--- src/rtl/sync_fifo_ctrl_if.sv ---
// sync_fifo_ctrl_if: producer/consumer handshake and status bundle for the FIFO
interface sync_fifo_ctrl_if #(
  parameter int DATA_WIDTH = 8,
  parameter int PTR_WIDTH  = 3
);
  logic                  w_en;
  logic [DATA_WIDTH-1:0] data_in;
  logic                  r_en;
  logic                  clr_err;
  logic [DATA_WIDTH-1:0] data_out;
  logic                  rd_valid;
  logic                  full;
  logic                  empty;
  logic                  almost_full;
  logic                  almost_empty;
  logic [PTR_WIDTH:0]    count;
  logic                  overflow;
  logic                  underflow;
  modport master (
    output w_en, data_in, r_en, clr_err,
    input  data_out, rd_valid, full, empty, almost_full, almost_empty, count, overflow, underflow
  );
  modport slave (
    input  w_en, data_in, r_en, clr_err,
    output data_out, rd_valid, full, empty, almost_full, almost_empty, count, overflow, underflow
  );
endinterface

--- src/rtl/sync_fifo_ctrl.sv ---
// sync_fifo_ctrl: single-clock FIFO with registered read data, thresholds and sticky error flags
module sync_fifo_ctrl #(
  parameter int DATA_WIDTH = 8,
  parameter int DEPTH      = 8,
  parameter int PTR_WIDTH  = 3,
  parameter int AF_LEVEL   = DEPTH - 2,
  parameter int AE_LEVEL   = 2
) (
  input logic              clk,
  input logic              rst,
  sync_fifo_ctrl_if.slave  bus
);
  localparam logic [PTR_WIDTH:0] AF = AF_LEVEL[PTR_WIDTH:0];
  localparam logic [PTR_WIDTH:0] AE = AE_LEVEL[PTR_WIDTH:0];
  logic [DATA_WIDTH-1:0] mem [DEPTH];
  logic [PTR_WIDTH:0]    wptr_q, wptr_d, rptr_q, rptr_d, cnt;
  logic [DATA_WIDTH-1:0] dout_q, dout_d;
  logic                  vld_q, vld_d, ovf_q, ovf_d, unf_q, unf_d;
  logic                  full, empty, do_wr, do_rd;
  always_comb begin
    cnt    = wptr_q - rptr_q;
    empty  = wptr_q == rptr_q;
    full   = (wptr_q[PTR_WIDTH-1:0] == rptr_q[PTR_WIDTH-1:0]) && (wptr_q[PTR_WIDTH] != rptr_q[PTR_WIDTH]);
    do_wr  = bus.w_en && !full;
    do_rd  = bus.r_en && !empty;
    wptr_d = do_wr ? wptr_q + 1'b1 : wptr_q;
    rptr_d = do_rd ? rptr_q + 1'b1 : rptr_q;
    dout_d = do_rd ? mem[rptr_q[PTR_WIDTH-1:0]] : dout_q;
    vld_d  = do_rd;
    // a new error in the same cycle as clr_err keeps the flag set
    ovf_d  = (bus.w_en && full) || (ovf_q && !bus.clr_err);
    unf_d  = (bus.r_en && empty) || (unf_q && !bus.clr_err);
  end
  always_ff @(posedge clk or posedge rst) begin
    if (rst) begin
      wptr_q <= '0;
      rptr_q <= '0;
      dout_q <= '0;
      vld_q  <= 1'b0;
      ovf_q  <= 1'b0;
      unf_q  <= 1'b0;
    end else begin
      wptr_q <= wptr_d;
      rptr_q <= rptr_d;
      dout_q <= dout_d;
      vld_q  <= vld_d;
      ovf_q  <= ovf_d;
      unf_q  <= unf_d;
    end
  end
  always_ff @(posedge clk) begin
    if (do_wr) mem[wptr_q[PTR_WIDTH-1:0]] <= bus.data_in;
  end
  assign bus.data_out     = dout_q;
  assign bus.rd_valid     = vld_q;
  assign bus.full         = full;
  assign bus.empty        = empty;
  assign bus.almost_full  = cnt >= AF;
  assign bus.almost_empty = cnt <= AE;
  assign bus.count        = cnt;
  assign bus.overflow     = ovf_q;
  assign bus.underflow    = unf_q;
endmodule

--- src/flat_wrapper.sv ---
// flat-port wrapper written by rule: the top's interface ports become plain ports
module sync_fifo_ctrl_flat 
#(
  parameter int DATA_WIDTH = 8,
  parameter int DEPTH      = 8,
  parameter int PTR_WIDTH  = 3,
  parameter int AF_LEVEL   = DEPTH - 2,
  parameter int AE_LEVEL   = 2
)
  (clk, rst, bus_w_en, bus_data_in, bus_r_en, bus_clr_err, bus_data_out, bus_rd_valid, bus_full, bus_empty, bus_almost_full, bus_almost_empty, bus_count, bus_overflow, bus_underflow);
  sync_fifo_ctrl_if #(.DATA_WIDTH(DATA_WIDTH), .PTR_WIDTH(PTR_WIDTH)) bus_i ();
  input logic clk;
  input logic rst;
  input wire logic [$bits(bus_i.w_en)-1:0] bus_w_en;
  input wire logic [$bits(bus_i.data_in)-1:0] bus_data_in;
  input wire logic [$bits(bus_i.r_en)-1:0] bus_r_en;
  input wire logic [$bits(bus_i.clr_err)-1:0] bus_clr_err;
  output wire logic [$bits(bus_i.data_out)-1:0] bus_data_out;
  output wire logic [$bits(bus_i.rd_valid)-1:0] bus_rd_valid;
  output wire logic [$bits(bus_i.full)-1:0] bus_full;
  output wire logic [$bits(bus_i.empty)-1:0] bus_empty;
  output wire logic [$bits(bus_i.almost_full)-1:0] bus_almost_full;
  output wire logic [$bits(bus_i.almost_empty)-1:0] bus_almost_empty;
  output wire logic [$bits(bus_i.count)-1:0] bus_count;
  output wire logic [$bits(bus_i.overflow)-1:0] bus_overflow;
  output wire logic [$bits(bus_i.underflow)-1:0] bus_underflow;
  assign bus_i.w_en = bus_w_en;
  assign bus_i.data_in = bus_data_in;
  assign bus_i.r_en = bus_r_en;
  assign bus_i.clr_err = bus_clr_err;
  assign bus_data_out = bus_i.data_out;
  assign bus_rd_valid = bus_i.rd_valid;
  assign bus_full = bus_i.full;
  assign bus_empty = bus_i.empty;
  assign bus_almost_full = bus_i.almost_full;
  assign bus_almost_empty = bus_i.almost_empty;
  assign bus_count = bus_i.count;
  assign bus_overflow = bus_i.overflow;
  assign bus_underflow = bus_i.underflow;
  sync_fifo_ctrl #(.DATA_WIDTH(DATA_WIDTH), .DEPTH(DEPTH), .PTR_WIDTH(PTR_WIDTH), .AF_LEVEL(AF_LEVEL), .AE_LEVEL(AE_LEVEL)) u_core (.clk(clk), .rst(rst), .bus(bus_i));
endmodule
--- config.mk ---
export PLATFORM = asap7
export DESIGN_NAME = sync_fifo_ctrl_flat
export DESIGN_NICKNAME = d
export VERILOG_FILES = /design/src/rtl/sync_fifo_ctrl_if.sv /design/src/rtl/sync_fifo_ctrl.sv /design/src/flat_wrapper.sv
export SDC_FILE = /design/constraint.sdc
export NUM_CORES = 1
export LEC_CHECK = 0
export BUFFER_PORTS_ARGS = -buffer_cell BUFx2_ASAP7_75t_R
export CAP_MARGIN = 10
export CORE_ASPECT_RATIO = 1.25
export CORE_MARGIN = 0.75
export CORE_UTILIZATION = 30
export CORNER = TC
export CTS_CLUSTER_SIZE = 8
export DETAILED_ROUTE_END_ITERATION = 10
export SKIP_LAST_GASP = 1
export SYNTH_ARGS = -nofsm -noshare
export SYNTH_HDL_FRONTEND = slang
export SYNTH_SLANG_ARGS = --single-unit
--- constraint.sdc ---
# times in ps, capacitances in fF
create_clock -name clk -period 500 [get_ports clk]
set_input_delay 50 -clock clk [delete_from_list [all_inputs] [get_ports clk]]
set_output_delay 50 -clock clk [all_outputs]
set_load 2 [all_outputs]
=== Word-level counts from Yosys, hierarchy flattened ===
Memories as Yosys holds them, arrays and structs flattened. A register that Yosys moved wholly into a read port is not among the register bits.
Cells that the tools add are included.

* Output and inout port bits: 19
* Latch bits: 0
* Memory bits (read-only): 0
* Memories kept: 1
* Register bits: 11
* Bits in writable memories: 64
* Logic and storage cells: 28

{| class="wikitable"
|+ Memories
! name !! words !! width !! read ports !! clocked after Yosys merged registers in !! write ports !! RTL line !! RTL
|-
| u_core.mem || 8 || 8 || 1 || 1 || 1 || sync_fifo_ctrl.sv:15 || <nowiki>logic [DATA_WIDTH-1:0] mem [DEPTH];</nowiki>
|}

* Shift-type cells: 0
* Add/subtract/negate cells: 3
* $lt $le $gt $ge: 2
* Mux-type cells: 2
* $mul: 0
* Equal/unequal tests: 3
* Bitwise gates (word level): 0
* Reduce and logical (&&, ||, !) cells: 12
* Div/mod/pow operators: 0

{| class="wikitable"
|+ Operator list
! operator !! count
|-
| $add 4x1->4 const B || 2
|-
| $logic_and 1x1->1 || 7
|-
| $eq 4x4->1 || 1
|-
| $ge 4x3->1 const B || 1
|-
| $le 4x2->1 const B || 1
|-
| $sub 4x4->4 || 1
|-
| $eq 3x3->1 || 1
|-
| $logic_not 1->1 || 3
|-
| $logic_or 1x1->1 || 2
|-
| $mux 1 || 2
|-
| $ne 1x1->1 || 1
|}

=== Depth between registers and ports, before layout ===
Gate-level depths: netlist of run 1.

* Depth after elaboration: 6
* Mapped depth: 8
* Mapped depth without buffers: 7

=== Worst setup path before layout of run 1 ===
No wires, ideal clock.

* Kind: register to output
* Start: reg u_core.wptr_q[1]
* End: out bus_almost_empty
* Arrival time: 235.1 ps
* Buffers on the path: 1
* Stages on the path, launching flop included: 8
* Setup slack: 214.9 ps
* Cell sequence: DFFASRHQNx1 -> BUFx2 -> INVx1 -> FAx1 -> INVx1 -> NAND2x1 -> NAND2x1 -> AOI211x1

* Longest elaborated chain between the ends: 2

{| class="wikitable"
|+ RTL lines
! item !! RTL line !! RTL
|-
| start, declared || sync_fifo_ctrl.sv:16 || <nowiki>logic [PTR_WIDTH:0] wptr_q, wptr_d, rptr_q, rptr_d, cnt;</nowiki>
|-
| start signal, assigned || sync_fifo_ctrl.sv:43 || <nowiki>wptr_q <= wptr_d;</nowiki>
|-
| $sub 4x4->4 || sync_fifo_ctrl.sv:21 || <nowiki>cnt = wptr_q - rptr_q;</nowiki>
|-
| named net bus_count[1] || flat_wrapper.sv:24 || <nowiki>output wire logic [$bits(bus_i.count)-1:0] bus_count;</nowiki>
|-
| $le 4x2->1 || sync_fifo_ctrl.sv:59 || <nowiki>assign bus.almost_empty = cnt <= AE;</nowiki>
|-
| end, declared || flat_wrapper.sv:23 || <nowiki>output wire logic [$bits(bus_i.almost_empty)-1:0] bus_almost_empty;</nowiki>
|}

The timed path passes the listed nets, and every way through them passes these cells.

=== Worst setup path in the final report of run 1 ===
* Start: reg u_core.wptr_q[1]
* End: out bus_almost_empty

* Longest elaborated chain between the ends: 2

{| class="wikitable"
|+ RTL lines
! item !! RTL line
|-
| $sub 4x4->4 || sync_fifo_ctrl.sv:21
|-
| $le 4x2->1 || sync_fifo_ctrl.sv:59
|}

No other way between the ends.

==> results of run 1 <==
synth_stat cells (4+ instances only):
cell type | number | share of area [%]
XNOR2x2 | 5 | 1.3
OA31x2 | 8 | 2.8
DFFHQNx1 | 64 | 30
AOI21x1 | 32 | 6.0
AO21x2 | 36 | 5.9
BUFx12f | 5 | 2.1
BUFx2 | 19 | 2.2
AND2x2 | 4 | 0.56
BUFx3 | 4 | 0.56
INVx1 | 55 | 3.9
DFFASRHQNx1 | 19 | 12
NAND2x2 | 6 | 1.4
AND3x1 | 38 | 5.3
AND2x4 | 4 | 0.93
OA211x2 | 16 | 3.0
OA21x2 | 18 | 2.9
NAND2x1 | 36 | 5.0
XOR2x2 | 4 | 1.0
AND4x1 | 8 | 1.3
AO21x1 | 55 | 7.7
cells by family after synthesis:
family | Yosys count | synth area share [%]
other | 1 | 0.0701
adder cells (fa/ha/maj) | 1 | 0.327
AO/OA/AOI/OAI | 171 | 29.8
AND/OR/NAND/NOR | 101 | 15.3
buffers and inverters | 88 | 9.58
flip-flops | 83 | 41.4
XOR/XNOR | 13 | 3.43
critical path, cell delays in order (launching register included):
cell	delay, ps
DFFASRHQNx1	97
INVx1	40
FAx1	54
INVx1	23
NAND2x1	19
NAND2x1	12
AOI211x1	15
BUFx2	25
cell type report:
cell class	count	area [µm²]	share of cell area (%)
multi-input combinational	286	30.5	44.7
sequential	83	25.9	37.9
tap	118	3.44	5.04
timing repair buffer	37	2.90	4.25
inverter	57	2.52	3.69
clock buffer	12	1.68	2.46
tie	19	0.831	1.22
clock inverter	4	0.539	0.790
power breakdown:
group / switching, µW / internal [µW]
clock network: 71.7 / 68.2
logic: 326 / 317
registers: 72.0 / 370
cells in the final DEF (no fill, tap or decap), drive strengths merged, types with 16 or more instances in the layout:
cell type | netlist | layout
OA211 | 16 | 16
DFFASRHQN | 19 | 19
OA21 | 18 | 18
DFFHQN | 64 | 64
AOI21 | 32 | 32
INV | 57 | 60
AND3 | 38 | 38
NAND2 | 42 | 42
AO21 | 91 | 91
TIEHI | 1 | 19
BUF | 31 | 49
metal layers:
metal / GRT usage [%] / part of all wire, % / vias up
M1: - / - / 1591
M2: 13.5 / 40 / 2276
M3: 12.6 / 50 / 208
M4: 1.37 / 8.4 / 18
M5: 1.63 / 1.8 / 0
M6: 0 / 0 / 0
M7: 0 / 0 / -
metrics by stage:
| step | util (%) | total power [µW] | area (µm²) | std cells | hold slack, ps |
|---|---|---|---|---|---|
| 3_5_place_dp | 32.3 | 1100 | 66.1 | 600 | 65.2 |
| 5_1_grt | 33.4 | 1270 | 68.3 | 616 | 8.61 |
| 4_1_cts | 33.4 | 1230 | 68.3 | 616 | 9.70 |
| 3_3_place_gp | 32.3 | 1090 | 66.1 | 600 | 64.8 |
| 6_report | 33.4 | 1220 | 68.3 | 616 | 9.93 |
| 2_1_floorplan | - | 1030 | 63.2 | 476 | 58.2 |
sequential cells by signal (all words and copies together) (netlist names):
signal	count
u_core.rptr_q	4
u_core.wptr_q	4
u_core.bus.rd_valid	1
u_core.mem	64
u_core.bus.underflow	1
u_core.bus.overflow	1
u_core.bus.data_out	8
worst min path at each step:
stage | slack (ps) | to | cells past startpoint | startpoint
5_1_grt | 9 | u_core.bus.underflow$_DFF_PP0_ | 3 | bus_clr_err
2_1_floorplan | 58 | u_core.mem[6][3]$_DFFE_PP_ | 1 | bus_data_in[3]
3_3_place_gp | 65 | u_core.mem[1][4]$_DFFE_PP_ | 2 | u_core.mem[1][4]$_DFFE_PP_
4_1_cts | 10 | u_core.bus.underflow$_DFF_PP0_ | 3 | bus_clr_err
6_report | 10 | u_core.bus.underflow$_DFF_PP0_ | 3 | bus_clr_err
3_5_place_dp | 65 | u_core.mem[3][3]$_DFFE_PP_ | 2 | u_core.mem[3][3]$_DFFE_PP_
==> reports/results.ini, run 1 <==
[run_status]
status=completed

[synthesis]
synth_cell_type_count=33
ys_seq_elements=83
syn_inst=458
synthFlopType=DFFHQNx1
syn_avg_cell_area_um2=0.136
ys_seq_area_share_pct=41.4
synth_warnings=1
syn_area_um2=62.4
async_flop_share_pct=22.9

[sta]
fmax_mhz=2500
tightest_slew_ps=170
drv_slew=0
fin_ws_ps=100
rsz0062_at_grt=no
period_minus_slack_ps=400
period_share_pct=79.9
setup_tns_ps=0
maxSlewHeadroom_pct=47.0
setup_viol=0
hold_viol_final=0
clock_skew_ps=4.73

[cts]
cts_hold_buf=0
clkTransAtPathRegs_ps=26
ctsHtreeMaxLevel=3
cts_tree=done
cts_buffers=9
cts_num_sinks=83
post-cts-setup-buffers=0
cts_buffer_depth=2
root_buffer=BUFx4
ctsResizeCount=0
clk_latency_ps=65

[setup_path]
startpoint=u_core.wptr_q[1]$_DFFE_PP0P_
r2r_cells=6
worst_ep_required_time_ps=450
r2r_start=u_core.wptr_q[0]$_DFFE_PP0P_
cp-end-kind=output pin
timing.rr.end=u_core.mem[2][2]$_DFFE_PP_
rrSetupSlack_ps=156
endpoint=bus_almost_empty
critical_path_class=reg2out
startpoint_type=flip-flop
path_max_fanout=10
critical_path_arrival_ps=350

[pwr]
power.leakage_uw=0.0512
irDropWorstVdd_mv=3.33
pwr_density_cell_nw_per_um2=17900

[die]
die_h_um=17.6
io_pins=32
rows=59
core_um2=205
start_util_pct=30.5
dieArea_um2=254
die_w_um=14.4

[drt]
firstDrtPassIters=4
vias=4093
via_per_inst=6.64
drt_iter0_markers=65
m2Wirelength_um=483
ant_nets=0
wl_m3_um=613
wl_um=1220
drc=0
wl_per_cell_um=1.98
wl_m4_um=102

[cells_and_area]
antenna_cells=0
synthToLayoutAreaGrowth_pct=9.44
final_nets=507
nFillCells=954
layout-drive-gt1-share_pct=31.3

[placed_design]
dpl_worst_slack_ps=162
dp_hpwl_um=893
place.gp.congestion=0.533
port_buffers=31

[global_routing]
grt_use_total_pct=5.99
grt_pass1_wl_um=1920
overflow=0
grt_max_degree=41
grt_pass1_vias=3725

[hold_path]
hold_path.class=in2reg

[job]
drv_cap=0

Note: power is estimated with default switching activity, not from simulation.
==> inputs of run 2 (changes only) <==
ABC_AREA = 1   (was not set)
clock period = 320 ps   (was 500 ps; I/O delays follow)
==> run 2 against run 1 <==
Compared with the run above:
- the run now ends with negative setup slack unresolved
- non-clock buffer count up 36
- via count up 17%
- sequential power increased by 43%
- critical endpoint unchanged
- highest routed layer unchanged
==> reports/results.ini, run 2 <==
[cts]
root_buffer=BUFx4
cts_num_sinks=83
cts_tree=done
clk_latency_ps=65
cts_buffer_depth=2
cts_buffers=9
clkTransAtPathRegs_ps=26
ctsHtreeMaxLevel=3

[synthesis]
synth_cell_type_count=28
synthXorXnorAreaFrac_pct=2.84
ys_seq_elements=83
synthTopCellsByCount=95 x OAI21x1, 91 x INVx1, 83 x NAND2x1
syn_inst=599
synth_warnings=1
yosysTopAreaCellShare_pct=23.5
synth_comb_area_leader=simple AND/OR/NAND/NOR gates
syn_area_um2=79.5
async_flop_share_pct=22.9
synth-adder-area-share_pct=0.422
synthFlopType=DFFHQNx1
yosys.area_share.simple_pct=30.5
yosysMostFrequentCell=OAI21x1
ys_seq_area_share_pct=32.5
ys_top_cells_by_area=DFFHQNx1 23%, OAI21x1 14%, NAND3x1 13%
synth_area_leader_cell=DFFHQNx1
synth_compound_area_share_pct=20.2
syn_avg_cell_area_um2=0.133

[drt]
via_per_inst=6.04
vias=4793
wl_um=1470
m2Wirelength_um=621
ant_nets=0
wl_m4_um=64
drt_iter0_markers=79
firstDrtPassIters=4
wl_m3_um=752
drc=0
wl_per_cell_um=1.85

[sta]
tightest_slew_ps=163
rsz0062_at_grt=yes
clock_skew_ps=4.75
period_share_pct=102
hold_viol_final=0
period_minus_slack_ps=327
fin_ws_ps=-7.28
setup_tns_ps=-7.67
fmax_mhz=3060
setup_viol=2
maxSlewHeadroom_pct=49.0
drv_slew=0

[pwr]
power.leakage_uw=0.0610
irDropWorstVdd_mv=13.0
power_uw=2140
pwr_density_cell_nw_per_um2=24700

[global_routing]
top_usage_layer=M2
grt_use_m3_pct=12.0
grt_use_m2_pct=13.6
grt_pass1_vias=4452
gr-usage-m4_pct=1.32
overflow=0
grt_max_degree=66
grt_use_total_pct=5.91
grt_pass1_wl_um=2320

[placed_design]
port_buffers=31
dp_hpwl_um=1010
place_inst=762
dpl_worst_slack_ps=35.5
place.gp.congestion=0.547

[die]
start_util_pct=30.3
dieArea_um2=316
die_h_um=19.7
core_um2=263
io_pins=32
die_w_um=16.1
rows=67

[setup_path]
worst_ep_required_time_ps=288
critical_path_arrival_ps=295
startpoint_type=flip-flop
cp-end-kind=output pin
critical_path_class=reg2out
path_max_fanout=3

[cells_and_area]
utilization_pct=33.0
layout_commonest_cell=OAI21x1
fin_cells=793
final_nets=668
antenna_cells=0
seq_area_um2=25.9
nFillCells=1262
largest_reg_flops=64
layout_common_cells=95 x OAI21x1, 87 x INVx1, 83 x NAND2x1
layout-drive-gt1-share_pct=24.0
multiInputGateArea_um2=43.0
synthToLayoutAreaGrowth_pct=8.97

[job]
drv_cap=0

[run_status]
status=complete, but fails checks
violations=negative setup slack

[hold_path]
hold_path.class=in2async

## run 2: cell count changes in the layout (fill, tap and decap cells not counted), moves of 32 or more
cell and change:
AO21x1 -54, AO21x2 -36, AND3x1 -32, NAND2x1 +47, NAND3x1 +64, INVx1 +32
NOR2x1 +37, OAI21x1 +95
## run 2: layout make-up
cell class	instances	area share, %
Clock buffer	15	1.85
Clock inverter	1	0.0841
Inverter	98	5.15
Multi-Input combinational cell	370	49.6
Sequential cell	83	29.9
Tap cell	134	4.51
Tie cell	19	0.959
Timing Repair Buffer	73	7.98
## run 2: power by group
| part | internal, µW | switching (µW) | total (µW) |
|---|---|---|---|
| logic | 549 | 763 | 1310 |
| clock network | 87.8 | 105 | 193 |
| registers | 548 | 83.7 | 632 |
| total | 1190 | 951 | 2140 |
## run 2: timing repair
action | 4_1_cts | 5_1_grt
setup endpoints to repair | 5 | 24
pin swaps | 5 | 5
gates resized for setup | 8 | 2
gates cloned | 0 | 1
endpoints found under the hold margin | 2 | 0
setup buffers | 9 | 2
hold buffers | 3 | 0
## run 2: final timing paths
kind,depth (start not counted),startpoint,slack (ps),end
min in group clk,4,bus_clr_err,6,u_core.bus.underflow$_DFF_PP0_
min reg2reg,3,u_core.mem[0][3]$_DFFE_PP_,63,u_core.mem[0][3]$_DFFE_PP_
max,7,u_core.wptr_q[1]$_DFFE_PP0P_,-7,bus_almost_empty
max reg2reg,8,u_core.wptr_q[1]$_DFFE_PP0P_,24,u_core.mem[0][1]$_DFFE_PP_
max in group asynchronous,2,rst,285,u_core.bus.underflow$_DFF_PP0_
min,2,rst,0.7,u_core.bus.rd_valid$_DFF_PP0_
## run 2: metal layers
metal / part of all wire, % / up-vias
M7: 0 / -
M6: 0 / 0
M5: 1.8 / 0
M4: 4.4 / 22
M3: 51 / 119
M2: 42 / 2687
M1: - / 1965
## run 2: cell families (layout without fill, tap and decap cells)
| logic type | after synthesis | in the layout |
|---|---|---|
| simple gates | 222 | 222 |
| buf+inv | 145 | 187 |
| flops | 83 | 83 |
| compound gates | 132 | 132 |
| fa+ha+maj | 2 | 2 |
| xor+xnor | 14 | 14 |
| other cells | 1 | 19 |
## run 2: metrics by stage
stage	area [µm²]	hold WS [ps]
after CTS	86.1	0.491
final	86.6	0.730
after global placement	83.2	61.4
after detailed placement	83.2	61.7
after floorplan	80.3	42.1
after global routing	86.6	1.61
## run 2: critical path, cell delays in order (launching register included)
cell         delay (ps)
DFFASRHQNx1          74
XOR2x2               46
NOR2x2               14
NAND2x1              13
NAND2x1              14
XOR2x2               38
NOR2x1               10
BUFx2                22
==> inputs of run 3 (changes only) <==
CORE_UTILIZATION = 25   (was 30)
clock period = 330 ps   (was 320 ps; I/O delays follow)
==> run 3 against run 2 <==
Compared with the run above:
- the run still ends with negative setup slack unresolved
- core utilization shrank 5.0 points
- die area grew 18%
- largest cell class unchanged
- hold slack is essentially flat
- via count shrank 1.3%
- final area grew 1.5%
- sequential share of layout area shrank 0.45 points
- largest power group unchanged
- power is essentially flat
==> reports/results.ini, run 3 (synthesized netlist as in run 2, its figures left out) <==
[pwr]
power_uw=2140
pwr_density_cell_nw_per_um2=24300
irDropWorstVdd_mv=15.0
power_frac_clock_pct=13.9
switchingPower_uw=923
internal_power_uw=1210
swShare_pct=43.2
power.leakage_uw=0.0623
comb_power_share_pct=57.2
p_seq_share_pct=28.9

[run_status]
status=complete, but fails checks
violations=negative setup slack

[cts]
clk_latency_ps=67
cts_buffers=9
cts_num_sinks=83
ctsHtreeMaxLevel=3
cts_buffer_depth=2
root_buffer=BUFx4
clkTransAtPathRegs_ps=29
cts_tree=done

[die]
core_um2=314
die_w_um=17.5
io_pins=32
die_h_um=21.4
rows=73
start_util_pct=25.3
dieArea_um2=374

[sta]
maxSlewHeadroom_pct=50.1
tightest_slew_ps=160
clock_skew_ps=5.38
rsz0062_at_grt=yes
fin_ws_ps=-2.65
period_share_pct=101
fmax_mhz=3010
drv_slew=0
whs_ps=0.743
setup_viol=1
hold_viol_final=0
period_minus_slack_ps=333

[cells_and_area]
final_nets=667
largest_reg_flops=64
multiInputGateArea_um2=43.0
layout_common_cells=95 x OAI21x1, 87 x INVx1, 83 x NAND2x1
layout_commonest_cell=OAI21x1
antenna_cells=0
layout-drive-gt1-share_pct=23.9
nFillCells=1450
seq_area_um2=25.9
stdcell_area_um2=88.0
synthToLayoutAreaGrowth_pct=10.6

[setup_path]
cp-end-kind=output pin
worst_ep_required_time_ps=297
startpoint_type=flip-flop
critical_path_arrival_ps=300
path_max_fanout=3
critical_path_class=reg2out

[global_routing]
grt_pass1_vias=4385
overflow=0
grt_use_total_pct=4.98
grt_max_degree=66
grt_pass1_wl_um=2350

[drt]
drt_iter0_markers=100
ant_nets=0
drc=0
wl_per_cell_um=1.84
wl_um=1480
firstDrtPassIters=4
vias=4730
via_per_inst=5.88

[placed_design]
place_area_um2=83.7
dpl_worst_slack_ps=35.6
dp_hpwl_um=1080
port_buffers=31
place.gp.congestion=0.542

[job]
drv_cap=0

[hold_path]
hold_path.class=in2async

## run 3: layout make-up
cell class	instances	area share [%]
timing repair buffer	72	7.19
inverter	98	5.07
tap	146	4.84
clock inverter	2	0.497
sequential	83	29.4
clock buffer	14	3.17
multi-input combinational	370	48.9
tie	19	0.945
## run 3: path summary, 6_finish.rpt
path                                                   start                            endpoint  slack [ps]  cells past startpoint
worst min-delay path                                     rst  u_core.bus.data_out[1]$_DFFE_PP0P_         0.7                      2
max in group asynchronous                                rst        u_core.wptr_q[2]$_DFFE_PP0P_         296                      2
min in group clk                                 bus_clr_err      u_core.bus.underflow$_DFF_PP0_           6                      4
worst min register to register    u_core.mem[0][6]$_DFFE_PP_          u_core.mem[0][6]$_DFFE_PP_          63                      3
worst max register to register  u_core.wptr_q[1]$_DFFE_PP0P_        u_core.wptr_q[2]$_DFFE_PP0P_           8                      8
worst max-delay path            u_core.wptr_q[1]$_DFFE_PP0P_                    bus_almost_empty          -3                      7
## run 3: routing by layer
metal	part of all wire, %	routed length (µm)	global-route usage [%]	vias to the layer above
M2	42	627	11.7	2603
M3	50	743	10.1	142
M5	1.1	16	0.971	0
M1	-	-	-	1963
M7	0	0	0	-
M6	0	0	0	0
M4	6.2	91	1.44	22
## run 3: per-stage QoR
stage / util [%] / std cells / TNS (ps)
3_5_place_dp: 26.6 / 777 / 0
3_3_place_gp: 26.6 / 777 / 0
2_1_floorplan: - / 617 / 0
6_report: 28.0 / 804 / -2.65
5_1_grt: 28.0 / 804 / -30.4
4_1_cts: 27.9 / 800 / -2.97
## run 3: power groups by stage
stage | Clock, µW | Combinational, µW | Sequential, µW
2_1_floorplan | 0 | 1070 | 622
3_3_place_gp | 0 | 1190 | 634
3_5_place_dp | 0 | 1190 | 634
4_1_cts | 299 | 1220 | 619
5_1_grt | 308 | 1290 | 628
6_report | 297 | 1220 | 617
## run 3: worst max-delay path, cell delays in order (launching register included)
cell and delay (ps):
DFFASRHQNx1 77, XOR2x2 48, NOR2x2 13, NAND2x1 13, NAND2x1 14, XOR2x2 38
NOR2x1 9, BUFx2 22
## run 3: what timing repair did
item,4_1_cts,5_1_grt
endpoints found under the setup margin,5,3
resized for setup,7,0
pin swaps,2,3
endpoints found under the hold margin,3,0
hold buffers,3,0
setup buffers,4,4
